===== config.mk =====
export PLATFORM = asap7
export DESIGN_NAME = avalon_host_flat
export DESIGN_NICKNAME = d
export VERILOG_FILES = /design/src/rtl/avalon_host_pkg.sv /design/src/rtl/avalon_host_if.sv /design/src/rtl/avalon_host_irq_latch.sv /design/src/rtl/avalon_host.sv /design/src/flat_wrapper.sv
export SDC_FILE = /design/constraint.sdc
export NUM_CORES = 1
export LEC_CHECK = 0
export BUFFER_PORTS_ARGS = -buffer_cell BUFx4_ASAP7_75t_R
export CAP_MARGIN = 20
export CORE_ASPECT_RATIO = 1.4
export CORE_MARGIN = 2.5
export CORE_UTILIZATION = 46
export CORNER = TC
export DETAILED_ROUTE_END_ITERATION = 12
export PLACE_DENSITY_LB_ADDON = 0.25
export SYNTH_ARGS = -nofsm -noshare
export SYNTH_HDL_FRONTEND = slang
export SYNTH_SLANG_ARGS = --single-unit
export TNS_END_PERCENT = 100

===== constraint.sdc =====
# times in ps, capacitances in fF
create_clock -name clk -period 270 [get_ports clk]
set_input_delay 54 -clock clk [delete_from_list [all_inputs] [get_ports clk]]
set_output_delay 54 -clock clk [all_outputs]
set_load 2 [all_outputs]

===== src/rtl/avalon_host_pkg.sv =====
// Shared widths and FSM state type for the Avalon-MM host.
package avalon_host_pkg;

    localparam int unsigned ADDR_WIDTH = 2;
    localparam int unsigned DATA_WIDTH = 32;

    typedef enum logic [2:0] {
        IDLE,
        READ,
        WRITE,
        WAIT,
        RESP
    } state_t;

endpackage


===== src/rtl/avalon_host_if.sv =====
// Command/response handshake, Avalon-MM bus and irq signals of the host.
interface avalon_host_if;
    import avalon_host_pkg::*;

    logic                  cmdValid;
    logic                  cmdReady;
    logic                  cmdWrite;
    logic [ADDR_WIDTH-1:0] cmdAddress;
    logic [DATA_WIDTH-1:0] cmdData;
    logic                  rspValid;
    logic                  rspReady;
    logic [DATA_WIDTH-1:0] rspData;
    logic                  rspError;
    logic                  read;
    logic                  write;
    logic [ADDR_WIDTH-1:0] address;
    logic [DATA_WIDTH-1:0] dataOut;
    logic                  readValid;
    logic [DATA_WIDTH-1:0] dataIn;
    logic                  irq;
    logic                  irqPending;
    logic                  irqClear;

    modport master (
        input  cmdValid, cmdWrite, cmdAddress, cmdData, rspReady,
               readValid, dataIn, irq, irqClear,
        output cmdReady, rspValid, rspData, rspError, read, write,
               address, dataOut, irqPending
    );

    modport slave (
        output cmdValid, cmdWrite, cmdAddress, cmdData, rspReady,
               readValid, dataIn, irq, irqClear,
        input  cmdReady, rspValid, rspData, rspError, read, write,
               address, dataOut, irqPending
    );

endinterface


===== src/rtl/avalon_host_irq_latch.sv =====
// Rising-edge detector on the responder irq feeding a sticky pending flag.
module irq_latch (
    input  logic clk,
    input  logic reset,
    input  logic irq,
    input  logic irqClear,
    output logic irqPending
);

    logic r_irq_prev;
    logic r_pending;
    logic w_rise;

    assign w_rise = irq & ~r_irq_prev;

    // A new edge beats a simultaneous clear
    always_ff @(posedge clk or posedge reset) begin
        if (reset) begin
            r_irq_prev <= 1'b0;
            r_pending  <= 1'b0;
        end else begin
            r_irq_prev <= irq;
            r_pending  <= w_rise | (r_pending & ~irqClear);
        end
    end

    assign irqPending = r_pending;

endmodule


===== src/rtl/avalon_host.sv =====
// Avalon-MM initiator: single-beat reads/writes from a cmd/rsp handshake,
// read timeout on readValid, and a sticky irq flag.
module avalon_host
    import avalon_host_pkg::*;
#(
    parameter int unsigned TIMEOUT_CYCLES = 15
) (
    input logic            clk,
    input logic            reset,
    avalon_host_if.master  bus
);

    localparam int unsigned     CNT_W   = $clog2(TIMEOUT_CYCLES + 1);
    localparam logic [CNT_W-1:0] CNT_MAX = CNT_W'(TIMEOUT_CYCLES);

    state_t                r_state, w_state_next;
    logic [CNT_W-1:0]      r_cnt, w_cnt_next, w_cnt_inc;
    logic                  w_timeout;
    logic                  r_read, w_read;
    logic                  r_write, w_write;
    logic [ADDR_WIDTH-1:0] r_address, w_address;
    logic [DATA_WIDTH-1:0] r_dataOut, w_dataOut;
    logic                  r_rspValid, w_rspValid;
    logic [DATA_WIDTH-1:0] r_rspData, w_rspData;
    logic                  r_rspError, w_rspError;

    assign w_cnt_inc = (r_cnt == CNT_MAX) ? r_cnt : r_cnt + 1'b1;
    assign w_timeout = (w_cnt_inc == CNT_MAX);

    always_ff @(posedge clk or posedge reset) begin
        if (reset) begin
            r_state    <= IDLE;
            r_cnt      <= '0;
            r_read     <= 1'b0;
            r_write    <= 1'b0;
            r_address  <= '0;
            r_dataOut  <= '0;
            r_rspValid <= 1'b0;
            r_rspData  <= '0;
            r_rspError <= 1'b0;
        end else begin
            r_state    <= w_state_next;
            r_cnt      <= w_cnt_next;
            r_read     <= w_read;
            r_write    <= w_write;
            r_address  <= w_address;
            r_dataOut  <= w_dataOut;
            r_rspValid <= w_rspValid;
            r_rspData  <= w_rspData;
            r_rspError <= w_rspError;
        end
    end

    always_comb begin
        w_state_next = r_state;
        case (r_state)
            IDLE:    if (bus.cmdValid) w_state_next = bus.cmdWrite ? WRITE : READ;
            READ:    w_state_next = WAIT;
            WRITE:   w_state_next = RESP;
            WAIT:    if (bus.readValid || w_timeout) w_state_next = RESP;
            RESP:    if (bus.rspReady) w_state_next = IDLE;
            default: w_state_next = IDLE;
        endcase
    end

    // Registered outputs are loaded one state early so strobes line up with their state
    always_comb begin
        w_cnt_next = r_cnt;
        w_read     = 1'b0;
        w_write    = 1'b0;
        w_address  = r_address;
        w_dataOut  = r_dataOut;
        w_rspValid = r_rspValid;
        w_rspData  = r_rspData;
        w_rspError = r_rspError;
        case (r_state)
            IDLE: begin
                if (bus.cmdValid) begin
                    w_address = bus.cmdAddress;
                    w_dataOut = bus.cmdData;
                    w_read    = ~bus.cmdWrite;
                    w_write   = bus.cmdWrite;
                end
            end
            READ: w_cnt_next = '0;
            WRITE: begin
                w_rspValid = 1'b1;
                w_rspData  = '0;
                w_rspError = 1'b0;
            end
            WAIT: begin
                if (bus.readValid) begin
                    w_rspValid = 1'b1;
                    w_rspData  = bus.dataIn;
                    w_rspError = 1'b0;
                end else begin
                    w_cnt_next = w_cnt_inc;
                    if (w_timeout) begin
                        w_rspValid = 1'b1;
                        w_rspData  = '0;
                        w_rspError = 1'b1;
                    end
                end
            end
            RESP: if (bus.rspReady) w_rspValid = 1'b0;
            default: ;
        endcase
    end

    assign bus.cmdReady = (r_state == IDLE);
    assign bus.read     = r_read;
    assign bus.write    = r_write;
    assign bus.address  = r_address;
    assign bus.dataOut  = r_dataOut;
    assign bus.rspValid = r_rspValid;
    assign bus.rspData  = r_rspData;
    assign bus.rspError = r_rspError;

    irq_latch u_irq_latch (
        .clk        (clk),
        .reset      (reset),
        .irq        (bus.irq),
        .irqClear   (bus.irqClear),
        .irqPending (bus.irqPending)
    );

endmodule


===== src/flat_wrapper.sv =====
// flat-port wrapper written by rule: the top's interface ports become plain ports
module avalon_host_flat import avalon_host_pkg::*;
#(
    parameter int unsigned TIMEOUT_CYCLES = 15
)
  (clk, reset, bus_cmdValid, bus_cmdWrite, bus_cmdAddress, bus_cmdData, bus_rspReady, bus_readValid, bus_dataIn, bus_irq, bus_irqClear, bus_cmdReady, bus_rspValid, bus_rspData, bus_rspError, bus_read, bus_write, bus_address, bus_dataOut, bus_irqPending);
  avalon_host_if bus_i ();
  input logic clk;
  input logic reset;
  input wire logic [$bits(bus_i.cmdValid)-1:0] bus_cmdValid;
  input wire logic [$bits(bus_i.cmdWrite)-1:0] bus_cmdWrite;
  input wire logic [$bits(bus_i.cmdAddress)-1:0] bus_cmdAddress;
  input wire logic [$bits(bus_i.cmdData)-1:0] bus_cmdData;
  input wire logic [$bits(bus_i.rspReady)-1:0] bus_rspReady;
  input wire logic [$bits(bus_i.readValid)-1:0] bus_readValid;
  input wire logic [$bits(bus_i.dataIn)-1:0] bus_dataIn;
  input wire logic [$bits(bus_i.irq)-1:0] bus_irq;
  input wire logic [$bits(bus_i.irqClear)-1:0] bus_irqClear;
  output wire logic [$bits(bus_i.cmdReady)-1:0] bus_cmdReady;
  output wire logic [$bits(bus_i.rspValid)-1:0] bus_rspValid;
  output wire logic [$bits(bus_i.rspData)-1:0] bus_rspData;
  output wire logic [$bits(bus_i.rspError)-1:0] bus_rspError;
  output wire logic [$bits(bus_i.read)-1:0] bus_read;
  output wire logic [$bits(bus_i.write)-1:0] bus_write;
  output wire logic [$bits(bus_i.address)-1:0] bus_address;
  output wire logic [$bits(bus_i.dataOut)-1:0] bus_dataOut;
  output wire logic [$bits(bus_i.irqPending)-1:0] bus_irqPending;
  assign bus_i.cmdValid = bus_cmdValid;
  assign bus_i.cmdWrite = bus_cmdWrite;
  assign bus_i.cmdAddress = bus_cmdAddress;
  assign bus_i.cmdData = bus_cmdData;
  assign bus_i.rspReady = bus_rspReady;
  assign bus_i.readValid = bus_readValid;
  assign bus_i.dataIn = bus_dataIn;
  assign bus_i.irq = bus_irq;
  assign bus_i.irqClear = bus_irqClear;
  assign bus_cmdReady = bus_i.cmdReady;
  assign bus_rspValid = bus_i.rspValid;
  assign bus_rspData = bus_i.rspData;
  assign bus_rspError = bus_i.rspError;
  assign bus_read = bus_i.read;
  assign bus_write = bus_i.write;
  assign bus_address = bus_i.address;
  assign bus_dataOut = bus_i.dataOut;
  assign bus_irqPending = bus_i.irqPending;
  avalon_host #(.TIMEOUT_CYCLES(TIMEOUT_CYCLES)) u_core (.clk(clk), .reset(reset), .bus(bus_i));
endmodule

===== asap7_excerpts/config.mk =====
# From asap7/config.mk (excerpt)
# The design's config.mk overrides what is set with ?=.
export DONT_USE_CELLS          = *x1p*_ASAP7* *xp*_ASAP7*
export DONT_USE_CELLS          += SDF* ICG*
export MIN_ROUTING_LAYER       ?= M2
export MIN_CLK_ROUTING_LAYER   ?= M4
export MAX_ROUTING_LAYER       ?= M7

===== asap7_excerpts/tech.lef =====
# From asap7/lef/asap7_tech_1x_201209.lef (excerpt)
LAYER M1
  TYPE ROUTING ;
  DIRECTION VERTICAL ;
  PITCH 0.036 ;
  WIDTH 0.018 ;
END M1
LAYER M2
  TYPE ROUTING ;
  DIRECTION HORIZONTAL ;
  WIDTH 0.018 ;
  PITCH 0.045 0.036 ;
END M2
LAYER M3
  TYPE ROUTING ;
  DIRECTION VERTICAL ;
  PITCH 0.036 ;
  WIDTH 0.018 ;
END M3
LAYER M4
  TYPE ROUTING ;
  DIRECTION HORIZONTAL ;
  PITCH 0.048 ;
  WIDTH 0.024 ;
END M4
LAYER M5
  TYPE ROUTING ;
  DIRECTION VERTICAL ;
  PITCH 0.048 ;
  WIDTH 0.024 ;
END M5
LAYER M6
  TYPE ROUTING ;
  DIRECTION HORIZONTAL ;
  PITCH 0.064 ;
  WIDTH 0.032 ;
END M6
LAYER M7
  TYPE ROUTING ;
  DIRECTION VERTICAL ;
  PITCH 0.064 ;
  WIDTH 0.032 ;
  TYPE ROUTING ;
  DIRECTION VERTICAL ;
END M7
# From asap7/lef/asap7sc7p5t_28_R_1x_220121a.lef (excerpt)
SITE asap7sc7p5t
  CLASS CORE ;
  SIZE 0.054 BY 0.270 ;
END asap7sc7p5t

===== asap7_excerpts/setRC.tcl =====
# From asap7/setRC.tcl (excerpt)
# kohm/um and fF/um, for estimates until the routed wires are extracted.
set_layer_rc -layer M2 -resistance 4.62311E-02 -capacitance 1.84542E-01
set_layer_rc -layer M3 -resistance 3.63251E-02 -capacitance 1.53955E-01
set_layer_rc -layer M4 -resistance 2.03083E-02 -capacitance 1.89434E-01
set_layer_rc -layer M5 -resistance 1.93005E-02 -capacitance 1.71593E-01
set_layer_rc -layer M6 -resistance 1.18619E-02 -capacitance 1.76146E-01
set_layer_rc -layer M7 -resistance 1.25311E-02 -capacitance 1.47030E-01
set_wire_rc -signal -resistance 3.23151E-02 -capacitance 1.73323E-01
set_wire_rc -clock -resistance 5.13971E-02 -capacitance 1.44549E-01

===== asap7_excerpts/cells.lib =====
/* Excerpt of the cell library that the flow read, with its values unchanged. It holds, for a
   selection of cell families, the type with the most total area after synthesis (run 1). It also
   covers part of the worst setup path after layout (run 1). Delay tables are given for some arcs of
   that path, cut to the rows and columns near its slews and loads. Where several tables fit an
   arc's edges, the slowest sets its delay; tables that set no delay on this path are left out. The
   other tables are samples, cut to their first index points. All files have the units and
   conditions of the first. Everything else is left out. */
/* asap7/lib/NLDM/asap7sc7p5t_AO_RVT_TT_nldm_211120.lib.gz */
library (asap7sc7p5t_AO_RVT_TT_nldm_211120) {
  delay_model : table_lookup;
  capacitive_load_unit (1,ff);
  leakage_power_unit : "1pW";
  time_unit : "1ps";
  voltage_unit : "1V";
  nom_temperature : 25;
  nom_voltage : 0.7;
  operating_conditions (PVT_0P7V_25C) {
    process : 1;
    temperature : 25;
    voltage : 0.7;
  }
  lu_table_template (delay_template_7x7_x1) {
    variable_1 : input_net_transition;
    variable_2 : total_output_net_capacitance;
  }
  cell (AO22x2_ASAP7_75t_R) {
    area : 0.1458;
    leakage_power () {
      value : 189.949;
    }
    pin (Y) {
      direction : output;
      function : "(A1 * A2) + (B1 * B2)";
      timing () {
        related_pin : "A2";
        timing_sense : positive_unate;
        timing_type : combinational;
        when : "(A1 * !B1 * B2)";
        cell_rise (delay_template_7x7_x1) {
          index_1 ("40, 80");
          index_2 ("1.44, 2.88");
          values ( \
            "32.9409, 36.7918", \
            "41.1049, 45.0478" \
          );
        }
      }
    }
    pin (A1) {
      direction : input;
      capacitance : 0.510194;
      rise_capacitance : 0.510194;
      fall_capacitance : 0.509148;
    }
    pin (A2) {
      direction : input;
      capacitance : 0.558678;
      rise_capacitance : 0.552116;
      fall_capacitance : 0.558678;
    }
    pin (B1) {
      direction : input;
      capacitance : 0.546109;
      rise_capacitance : 0.546109;
      fall_capacitance : 0.537744;
    }
    pin (B2) {
      direction : input;
      capacitance : 0.584891;
      rise_capacitance : 0.584861;
      fall_capacitance : 0.584891;
    }
  }
}
/* asap7/lib/NLDM/asap7sc7p5t_INVBUF_RVT_TT_nldm_220122.lib.gz */
library (asap7sc7p5t_INVBUF_RVT_TT_nldm_211120) {
  lu_table_template (delay_template_7x7_x1) {
    variable_1 : input_net_transition;
    variable_2 : total_output_net_capacitance;
  }
  cell (BUFx3_ASAP7_75t_R) {
    area : 0.08748;
    pin (Y) {
      direction : output;
      function : "A";
      timing () {
        related_pin : "A";
        timing_sense : positive_unate;
        timing_type : combinational;
        cell_fall (delay_template_7x7_x1) {
          index_1 ("5, 10, 20, 40, 80");
          index_2 ("1.44, 2.88, 5.76");
          values ( \
            "16.6395, 18.8667, 22.6254", \
            "18.3329, 20.5664, 24.3236", \
            "22.0225, 24.2364, 27.9728", \
            "28.2286, 30.5576, 34.4179", \
            "36.802, 39.3076, 43.3931" \
          );
        }
      }
    }
    pin (A) {
      direction : input;
      capacitance : 0.62959;
      rise_capacitance : 0.62959;
      fall_capacitance : 0.629566;
    }
  }
  cell (INVx1_ASAP7_75t_R) {
    area : 0.04374;
    leakage_power () {
      value : 51.1588;
    }
    pin (Y) {
      direction : output;
      function : "!A";
      timing () {
        related_pin : "A";
        timing_sense : negative_unate;
        timing_type : combinational;
        cell_rise (delay_template_7x7_x1) {
          index_1 ("10, 20");
          index_2 ("2.88, 5.76, 11.52");
          values ( \
            "17.3129, 28.738, 51.4415", \
            "21.1646, 32.4575, 55.0418" \
          );
        }
      }
    }
    pin (A) {
      direction : input;
      capacitance : 0.619928;
      rise_capacitance : 0.619928;
      fall_capacitance : 0.619647;
    }
  }
}
/* asap7/lib/NLDM/asap7sc7p5t_OA_RVT_TT_nldm_211120.lib.gz */
library (asap7sc7p5t_OA_RVT_TT_nldm_211120) {
  cell (OA21x2_ASAP7_75t_R) {
    area : 0.10206;
    leakage_power () {
      value : 177.822;
    }
    pin (Y) {
      direction : output;
      function : "(A1 * B) + (A2 * B)";
    }
    pin (A1) {
      direction : input;
      capacitance : 0.554684;
      rise_capacitance : 0.547145;
      fall_capacitance : 0.554684;
    }
    pin (A2) {
      direction : input;
      capacitance : 0.584891;
      rise_capacitance : 0.583924;
      fall_capacitance : 0.584891;
    }
    pin (B) {
      direction : input;
      capacitance : 0.572654;
      rise_capacitance : 0.572654;
      fall_capacitance : 0.565111;
    }
  }
}
/* asap7/lib/NLDM/asap7sc7p5t_SEQ_RVT_TT_nldm_220123.lib */
library (asap7sc7p5t_SEQ_RVT_TT_nldm_220123) {
  lu_table_template (delay_template_7x7) {
    variable_1 : input_net_transition;
    variable_2 : total_output_net_capacitance;
  }
  power_lut_template (passive_power_template_7x1) {
    variable_1 : input_transition_time;
  }
  cell (DFFASRHQNx1_ASAP7_75t_R) {
    area : 0.37908;
    leakage_power () {
      value : 288.555;
    }
    pin (QN) {
      direction : output;
      function : "IQN";
      timing () {
        related_pin : "CLK";
        timing_sense : non_unate;
        timing_type : rising_edge;
        cell_fall (delay_template_7x7) {
          index_1 ("10, 20, 40");
          index_2 ("1.44, 2.88");
          values ( \
            "59.8579, 68.9454", \
            "63.2169, 72.3062", \
            "68.8819, 77.9739" \
          );
        }
      }
    }
    pin (CLK) {
      direction : input;
      capacitance : 0.462899;
      rise_capacitance : 0.462899;
      fall_capacitance : 0.461096;
      internal_power () {
        when : "(!D * !RESETN * !SETN * !QN)";
        rise_power (passive_power_template_7x1) {
          index_1 ("5, 10, 20");
          values ( \
            "0.267014, 0.264108, 0.259228" \
          );
        }
      }
    }
    pin (D) {
      direction : input;
      capacitance : 0.561679;
      rise_capacitance : 0.561679;
      fall_capacitance : 0.558755;
    }
    pin (RESETN) {
      direction : input;
      capacitance : 0.73979;
      rise_capacitance : 0.73979;
      fall_capacitance : 0.737324;
    }
    pin (SETN) {
      direction : input;
      capacitance : 1.07945;
      rise_capacitance : 1.07724;
      fall_capacitance : 1.07945;
    }
    ff (IQN,IQNN) {
      clear : "!SETN";
      clocked_on : "CLK";
      next_state : "!D";
      preset : "!RESETN";
    }
  }
}
/* asap7/lib/NLDM/asap7sc7p5t_SIMPLE_RVT_TT_nldm_211120.lib.gz */
library (asap7sc7p5t_SIMPLE_RVT_TT_nldm_211120) {
  lu_table_template (delay_template_7x7_x1) {
    variable_1 : input_net_transition;
    variable_2 : total_output_net_capacitance;
  }
  cell (AND3x2_ASAP7_75t_R) {
    area : 0.10206;
    pin (Y) {
      direction : output;
      function : "(A * B * C)";
      timing () {
        related_pin : "A";
        timing_sense : positive_unate;
        timing_type : combinational;
        cell_rise (delay_template_7x7_x1) {
          index_1 ("20, 40, 80");
          index_2 ("1.44, 2.88");
          values ( \
            "31.0709, 35.2807", \
            "36.7671, 40.9843", \
            "45.1883, 49.5315" \
          );
        }
      }
    }
    pin (A) {
      direction : input;
      capacitance : 0.590458;
      rise_capacitance : 0.589166;
      fall_capacitance : 0.590458;
    }
    pin (B) {
      direction : input;
      capacitance : 0.550805;
      rise_capacitance : 0.550805;
      fall_capacitance : 0.539369;
    }
    pin (C) {
      direction : input;
      capacitance : 0.584114;
      rise_capacitance : 0.584114;
      fall_capacitance : 0.571866;
    }
  }
}

# After elaboration in Yosys (flattened, before gate mapping)
# Cells that the tools add are included.
# totals
reg_bits	79
in_bits	74
elab_cells	60
# classes
n_addsub	1
eq_ne	11
n_mux	21
bitwise	6
reduce_logical	10
# ops
operator	count
$mux 32	2
$pmux 32 s2	1
$pmux 3 s5	1
$mux 3	3
$eq 4x4->1 const B	2
$mux 1	8
$mux 4	2
$pmux 4 s2	1
$eq 3x2->1 const B	2
$ne 2x2->1 const B	3
$reduce_and 2->1	3
$reduce_and 3->1	2
$add 4x1->4 const B	1
$reduce_bool 2->1	2
$eq 3x1->1 const B	1
$eq 3x3->1 const B	1
$logic_not 3->1	1
$ne 3x2->1 const B	1
$not 1->1	3
$pmux 1 s3	1
$reduce_bool 3->1	1
$and 1x1->1	2
$mux 2	1
$ne 2x1->1 const B	1
other kinds (3)	3

# Logic depth before layout (Yosys ltp)
# Gate-level depths: netlist (run 1).
# logic_depth
ltp_word	6
depth_mapped	6
ltp_nobuf	4

# Modules after synthesis
# From an unflattened synthesis (run 1), not the netlist that was laid out.
# hier_totals
cells_unflattened	323
area_unflattened_um2	50.782
# by_module_without_submodules
mod	instances	cells_each	area_each_um2
avalon_host	1	316	49.674
irq_latch	1	7	1.108

# Least setup slack after synthesis (run 1)
# No wires, ideal clock.
# synth_path
path_kind	register to register
from	reg u_core.r_state[1]
to	reg u_core.r_rspData[27] (netlist: u_core.bus.rspData[27])
arrival_ps	209.5
required_ps	251.1
path_slack_ps	41.6
path_stages_with_launch	6
path_buffers	1
synth_period_minus_slack_ps	228.4
path_cell_list	DFFASRHQNx1 > INVx2 > AND2x2 > AND3x2 > BUFx3 > AO22x2
# synth_between
elab_chain_cells	3
elab_cells_between_ends	6
cone_classes	3 x eq/ne; 1 x mux; 2 x reduce/logical
# synth_lines
element	line	source
start: declaration	avalon_host.sv:16	state_t r_state, w_state_next;
start signal: assignment	avalon_host.sv:42	r_state <= w_state_next;
$eq 3x2->1	avalon_host.sv:76	case (r_state)
$ne 3x2->1 (no source line) / $reduce_bool 2->1 (equally long branches)	-	
$reduce_and 2->1 (no source line)	-	
end signal: assignment	avalon_host.sv:49	r_rspData <= w_rspData;
end: declaration	avalon_host.sv:24	logic [DATA_WIDTH-1:0] r_rspData, w_rspData;
# Parallel ways exist; a longest one is shown, timed or not.
# A chain may end at the register's enable or synchronous reset.

# Worst setup path in the final report (run 1)
# layout_path
from	reg u_core.r_state[0]
to	reg u_core.r_rspData[7] (netlist: u_core.bus.rspData[7])
# The elaborated chain is that of the path after synthesis.

# Use of the excerpt's cells after synthesis (run 1)
# synth_cells_by_type
cell_type	count	total_area_um2
DFFASRHQNx1	79	29.947
AO22x2	30	4.374
OA21x2	39	3.980
INVx1	78	3.412
BUFx3	3	0.262
AND3x2	1	0.102
other types (23)	88	8.806
total	318	50.884

# Cell delays on the worst setup path of the routed design (run 1)
# Loads are pin plus wire capacitance. Wire resistance can move a delay away from a plain table lookup.
# layout_path_start
path_kind	register to register
launch_clock_arrival_ps	62.3
# layout_path_arcs
cell_type	arc	edges	input_wire_delay_ps	in_slew_ps	fanout	load_fF	cell_delay_ps	out_arrival_ps
DFFASRHQNx1	CLK to QN	rise to fall	0.0	23.1	2	1.70	65.7	128.0
BUFx3	A to Y	fall to fall	0.1	29.8	1	0.86	24.1	152.2
BUFx3	A to Y	fall to fall	0.1	7.4	6	5.32	22.8	175.1
INVx1	A to Y	fall to rise	0.2	17.1	4	3.18	21.1	196.4
AND3x2	A to Y	rise to rise	0.1	32.2	1	1.30	34.1	230.6
BUFx6f	A to Y	rise to rise	0.1	14.0	32	22.22	28.3	259.1
AO22x2	A2 to Y	rise to rise	8.0	47.2	1	0.71	32.4	299.5
# layout_capture
arrival_ps	299.6
required_ps	316.2
path_slack_ps	16.6

==> results of run 1 <==
## through the flow
| stage | worst slack [ps] | std cells | cell area [µm²] |
|---|---|---|---|
| 2_1_floorplan | 10.0 | 396 | 54.3 |
| 3_3_place_gp | 27.0 | 625 | 70.9 |
| 3_5_place_dp | 25.1 | 625 | 70.9 |
| 4_1_cts | 4.32 | 646 | 73.5 |
| 5_1_grt | 10.2 | 646 | 73.3 |
| 6_report | 16.6 | 646 | 73.3 |
## cell families after synthesis
kind of cell    count (synthesis)  synth area share [%]
compound gates                119                  26.1
flops                          79                  58.9
other cells                     1                0.0860
buf+inv                        97                  10.9
simple gates                   22                  4.01
## layout make-up
type	count	area, µm²
Clock buffer	13	1.60
Tie cell	79	3.46
Tap cell	90	2.62
Fill cell	595	33.6
Inverter	79	3.48
Sequential cell	79	29.9
Timing Repair Buffer	161	16.4
Clock inverter	3	0.262
Multi-Input combinational cell	142	15.5
## critical path, cell delays in order (launching register included)
cell and delay (ps):
DFFASRHQNx1 66, BUFx3 24, BUFx3 23, INVx1 21, AND3x2 34, BUFx6f 28
AO22x2 32
## report_power, final
group / leakage, nW / internal (mW) / switching, mW
Combinational: 40.6 / 0.498 / 0.414
Sequential: 13.2 / 0.528 / 0.0482
Clock: 2.37 / 0.115 / 0.121
Total: 56.1 / 1.14 / 0.583
## cell usage after synthesis, types with 4 or more instances
library cell	instances
DFFASRHQNx1	79
INVx1	78
OA21x2	39
AO21x1	37
AO22x2	30
BUFx6f	9
NAND2x1	6
BUFx2	4
NOR2x1	4
## flip-flops by register name, summed over array words and instances, names as in the netlist, 2 cells and up
name                count
u_core.r_cnt            4
u_core.r_state          3
u_core.bus.rspData     32
u_core.bus.dataOut     32
u_core.bus.address      2
## metal layers
metal / vias up / wire length (µm) / track usage [%]
M7: - / 0 / 0
M6: 0 / 0 / 0
M5: 0 / 169 / 4.77
M4: 120 / 141 / 3.20
M3: 252 / 631 / 12.9
M2: 2011 / 434 / 12.2
M1: 1419 / - / -
## repair_timing
| item | CTS | global route |
|---|---|---|
| gates resized for setup | 5 | 1 |
| cloned | 0 | 1 |
| hold buffers | 1 | 0 |
| setup buffers | 4 | 0 |
| endpoints found under the setup margin | 1 | 30 |
| pin swaps | 1 | 2 |
| endpoints found under the hold margin | 1 | 0 |
## final timing paths
kind	end	cells past startpoint	from	slack [ps]
worst max-delay path	u_core.bus.rspData[7]	6	u_core.r_state[0]	17
worst min-delay path	u_core.bus.read	2	bus_cmdWrite	9
worst max register to register	u_core.bus.rspData[7]	6	u_core.r_state[0]	17
worst min register to register	u_core.bus.rspValid	1	u_core.bus.rspValid	57
max in group asynchronous	u_core.bus.rspData[21]	3	reset	178
min in group asynchronous	u_core.r_state[1]	2	reset	12
==> metrics, run 1 <==
crit start category flip-flop; die width approximately 14 µm; Core Footprint 107 µm²; fmax about 3900 MHz; TritonCTS clock tree done; IO Count between 100 and 150; clock skew approximately 3.7 ps; first-pass GRT wire length 2050 µm; min Tclk post-route about 250 ps; num rows between 40 and 50; drt total wl 1380 µm; Core Util, Final slightly below 70%; wire per inst around 2.1 µm; worst min-delay path category input pin to flip-flop; CP Capture Type flip-flop; measured slew at the worst slew-check pin roughly 92 ps; largest area contributor in the netlist DFFASRHQNx1; Final Max Tran Viols 0; 1st-pass router iterations 3; Antenna diodes 0; status finished, final reports clean; Arr. time, crit path about 300 ps; Finish-stage setup viols 0; yosys warns 1; pin count of the biggest net entering global routing 39; DRC viols 0; ANT nets after route 0; Syn Area/Cell ~0.16 µm²; vias per cell 5.89; Yosys cell types 29; hpwl dp between 1000 and 1500 µm; DRT iter0 DRCs ~130; vias post-DR approximately 3800; Sum Neg Setup Slack 0 ps; CTS root buf BUFx4; vias in the first global route between 3000 and 4000; Final Hold Viols 0; final period utilization approximately 94%; Post-synth ARST share 100%; port bufs 145; Worst VDD drop roughly 0.0057 V; Tot Pwr ~1.7 mW; Layout area overhead 44.1%; GPL Wtd Cong 0.551; commonest non-fill, non-tap cell in the layout BUFx4; max-cap violations 0; Slew HR between 70% and 80%; Seq/Total Area, Yosys 58.9%; RSZ-0062 raised after global routing false; commonest cells after routing, fill and taps aside 154 x BUFx4, 79 x DFFASRHQNx1, 79 x TIEHIx1; Primary FF master, synth DFFASRHQNx1; Lkg Pwr approximately 56 nW; pwr/cell area around 24000 mW/mm²; Synth area leaders DFFASRHQNx1 59%, AO22x2 8.6%, OA21x2 7.8%, INVx1 6.7%, AO21x1 6.4%; Synth Cell Area a little over 50 µm²; WP data required roughly 320 ps; #FFs+latches synth slightly below 80; Min Hold Slack between 9 and 10 ps; Total GRT Usage 6.72%; clk sinks 79; Die Height between 15 and 20 µm; Starting Density 47.6%; share of cells above drive strength 1 ~47%; total grt overflow 0; crit path kind flip-flop to flip-flop; Synth top area share approximately 59%; Clk Latency, worst-skew pair around 63 ps; H-Tree Depth 3; Max FO, Critical Path 32; Final #Nets 625; Clock Tree Buf Depth 2; die area about 240 µm²; Post-Synthesis Cells between 300 and 400; CTS buffer count 9; CTS clk-pin slew, worst paths roughly 23 ps
No activity file was read; power rests on OpenSTA's default activity.
==> inputs of run 2 (changes only) <==
--- a/config.mk
+++ b/config.mk
@@ -7,11 +7,12 @@
 export LEC_CHECK = 0
 export BUFFER_PORTS_ARGS = -buffer_cell BUFx4_ASAP7_75t_R
 export CAP_MARGIN = 20
-export CORE_ASPECT_RATIO = 1.4
+export CORE_ASPECT_RATIO = 0.5
 export CORE_MARGIN = 2.5
 export CORE_UTILIZATION = 46
 export CORNER = TC
 export DETAILED_ROUTE_END_ITERATION = 12
+export GPL_ROUTABILITY_DRIVEN = 1
 export PLACE_DENSITY_LB_ADDON = 0.25
 export SYNTH_ARGS = -nofsm -noshare
 export SYNTH_HDL_FRONTEND = slang
==> metrics, run 2 (synthesis gave the netlist of run 1 again) <==
Reg power frac 34.1% (was 33.4%); Lkg Pwr 55.5 nW (was 56.1 nW); vias per cell 6.17 (was 5.89); CP delay by family, top compound AO/OA/AOI/OAI gates (was buffers and inverters); Internal 1.12 mW (was 1.14 mW); Cell Area, Placed 69.8 µm² (was 70.9 µm²); DRC viols 0 (unchanged); Core Util, Final 69.1% (was 68.6%); Starting Density 49.0% (was 47.6%); vias in the first global route 3608 (was 3664); Psw 0.577 mW (was 0.583 mW); measured slew at the worst slew-check pin 136 ps (was 91.9 ps); Arr. time, crit path 309 ps (was 300 ps); max-cap violations 0 (unchanged); CTS root buf BUFx4 (unchanged); total grt overflow 0 (unchanged); CTS buffer count 9 (unchanged); Die Height 12.4 µm (was 17.4 µm); Min Hold Slack 7.61 ps (was 9.44 ps); Layout area overhead 41.1% (was 44.1%); share of cells above drive strength 1 46.5% (was 46.6%); Clk Latency, worst-skew pair 63 ps (about the same); DRT M2 WL 429 µm (was 434 µm); RSZ-0062 raised after global routing true (was false); clock skew 3.76 ps (was 3.71 ps); Antenna diodes 0 (unchanged); crit start category flip-flop (unchanged); worst path cell trace BUFx3, BUFx3, NAND2x1, AO21x2, AO22x2 (was BUFx3, BUFx3, INVx1, AND3x2, BUFx6f, AO22x2); fill count 549 (was 595); commonest cells after routing, fill and taps aside 154 x BUFx4, 79 x DFFASRHQNx1, 79 x TIEHIx1 (unchanged); first-pass GRT wire length 1990 µm (was 2050 µm); CTS clk-pin slew, worst paths 24 ps (was 23 ps); Finish-stage setup viols 0 (unchanged); die area 247 µm² (was 242 µm²); Final Max Tran Viols 0 (unchanged); Final Hold Viols 0 (unchanged); num rows 26 (was 45); post-route cell area 71.8 µm² (was 73.3 µm²); WP data required 316 ps (about the same); vias post-DR 3748 (was 3802); pin count of the biggest net entering global routing 80 (was 39); CP bufs+invs 2 (was 4); worst slack, placed 25.0 ps (was 25.1 ps); clk sinks 79 (unchanged); status finished, final reports clean (unchanged); GPL Wtd Cong 0.561 (was 0.551); Core Footprint 104 µm² (was 107 µm²); Worst VDD drop 0.00648 V (was 0.00571 V); Max FO, Critical Path 34 (was 32); WL M4 235 µm (was 141 µm); CP Capture Type flip-flop (unchanged); IO Count 146 (unchanged); H-Tree Depth 3 (unchanged); drt total wl 1320 µm (was 1380 µm); pwr/cell area 23600 mW/mm² (was 23500 mW/mm²); Clock Tree Buf Depth 2 (unchanged); Total GRT Usage 6.58% (was 6.72%); Final Non-Filler Cells 607 (was 646); final period utilization 97.6% (was 93.9%); M3 routed WL 515 µm (was 631 µm); switching part of the total 34.0% (was 33.8%); cell mode on critical path BUFx3 (unchanged); hpwl dp 1030 µm (was 1080 µm); worst min-delay path category input pin to flip-flop (unchanged); DRT iter0 DRCs 152 (was 129); commonest non-fill, non-tap cell in the layout BUFx4 (unchanged); port bufs 145 (unchanged); Slew HR 57.4% (was 71.3%); dpl cells 588 (was 625); clock network fraction of total power 12.4% (was 13.7%); die width 19.9 µm (was 13.9 µm); 1st-pass router iterations 3 (unchanged); Final #Nets 625 (unchanged); final worst slack 6.50 ps (was 16.6 ps); CP max stage cell DFFASRHQNx1 (unchanged); wire per inst 2.17 µm (was 2.13 µm); fmax 3800 MHz (was 3950 MHz); crit path kind flip-flop to flip-flop (unchanged); Comb pwr share 53.5% (was 52.9%); crit-path max cell delay 68 ps (was 66 ps); TritonCTS clock tree done (unchanged); min Tclk post-route 263 ps (was 253 ps); ANT nets after route 0 (unchanged)
run 2: power groups by stage:
stage	Clock (mW)	Sequential, mW	Combinational, mW
2_1_floorplan	0	0.588	0.588
3_3_place_gp	0	0.587	0.896
3_5_place_dp	0	0.589	0.901
4_1_cts	0.213	0.579	0.919
5_1_grt	0.225	0.585	0.957
6_report	0.209	0.578	0.907
run 2: layer usage:
layer  up-vias  track usage [%]  share of wire, %
M1        1416                -                 -
M2        1961             12.3                33
M3         284             10.7                39
M4          87             6.22                18
M5           0             3.78                11
M6           0                0                 0
M7           -                0                 0
run 2: final timing paths:
path	from	depth (start not counted)	to	slack, ps
max	u_core.r_state[2]	5	u_core.bus.rspData[6]	7
min	bus_cmdWrite	2	u_core.bus.read	8
max reg2reg	u_core.r_state[2]	5	u_core.bus.rspData[6]	7
min reg2reg	u_core.bus.rspValid	1	u_core.bus.rspValid	58
max in group asynchronous	reset	3	u_core.bus.rspData[3]	198
min in group asynchronous	reset	3	u_core.u_irq_latch.r_irq_prev	28
run 2: layout make-up:
type                       count  area (µm²)  area share [%]
sequential                    79        29.9            41.7
timing repair buffer         162        16.4            22.8
multi-input combinational    141        15.4            21.5
inverter                      79        3.48            4.85
tie                           79        3.46            4.81
tap                           52        1.52            2.11
clock buffer                  12        1.34            1.87
clock inverter                 3       0.219           0.305
run 2: per-stage QoR:
step                total power, mW  TNS [ps]
global placement               1.48         0
floorplan                      1.18         0
finish                         1.69         0
global route                   1.77     -5.55
CTS                            1.71         0
detailed placement             1.49         0
run 2: repair_timing:
item / CTS / global route
endpoints found under the hold margin: 1 / 0
hold buffers: 1 / 0
gates cloned: 0 / 0
resized for setup: 2 / 0
pin swaps: 1 / 0
setup buffers: 4 / 0
setup endpoints to repair: 1 / 9
run 2: worst register-to-register path, stage by stage (launching register included):
cell and delay [ps]:
DFFASRHQNx1 68, BUFx3 27, BUFx3 21, NAND2x1 20, AO21x2 66, AO22x2 45
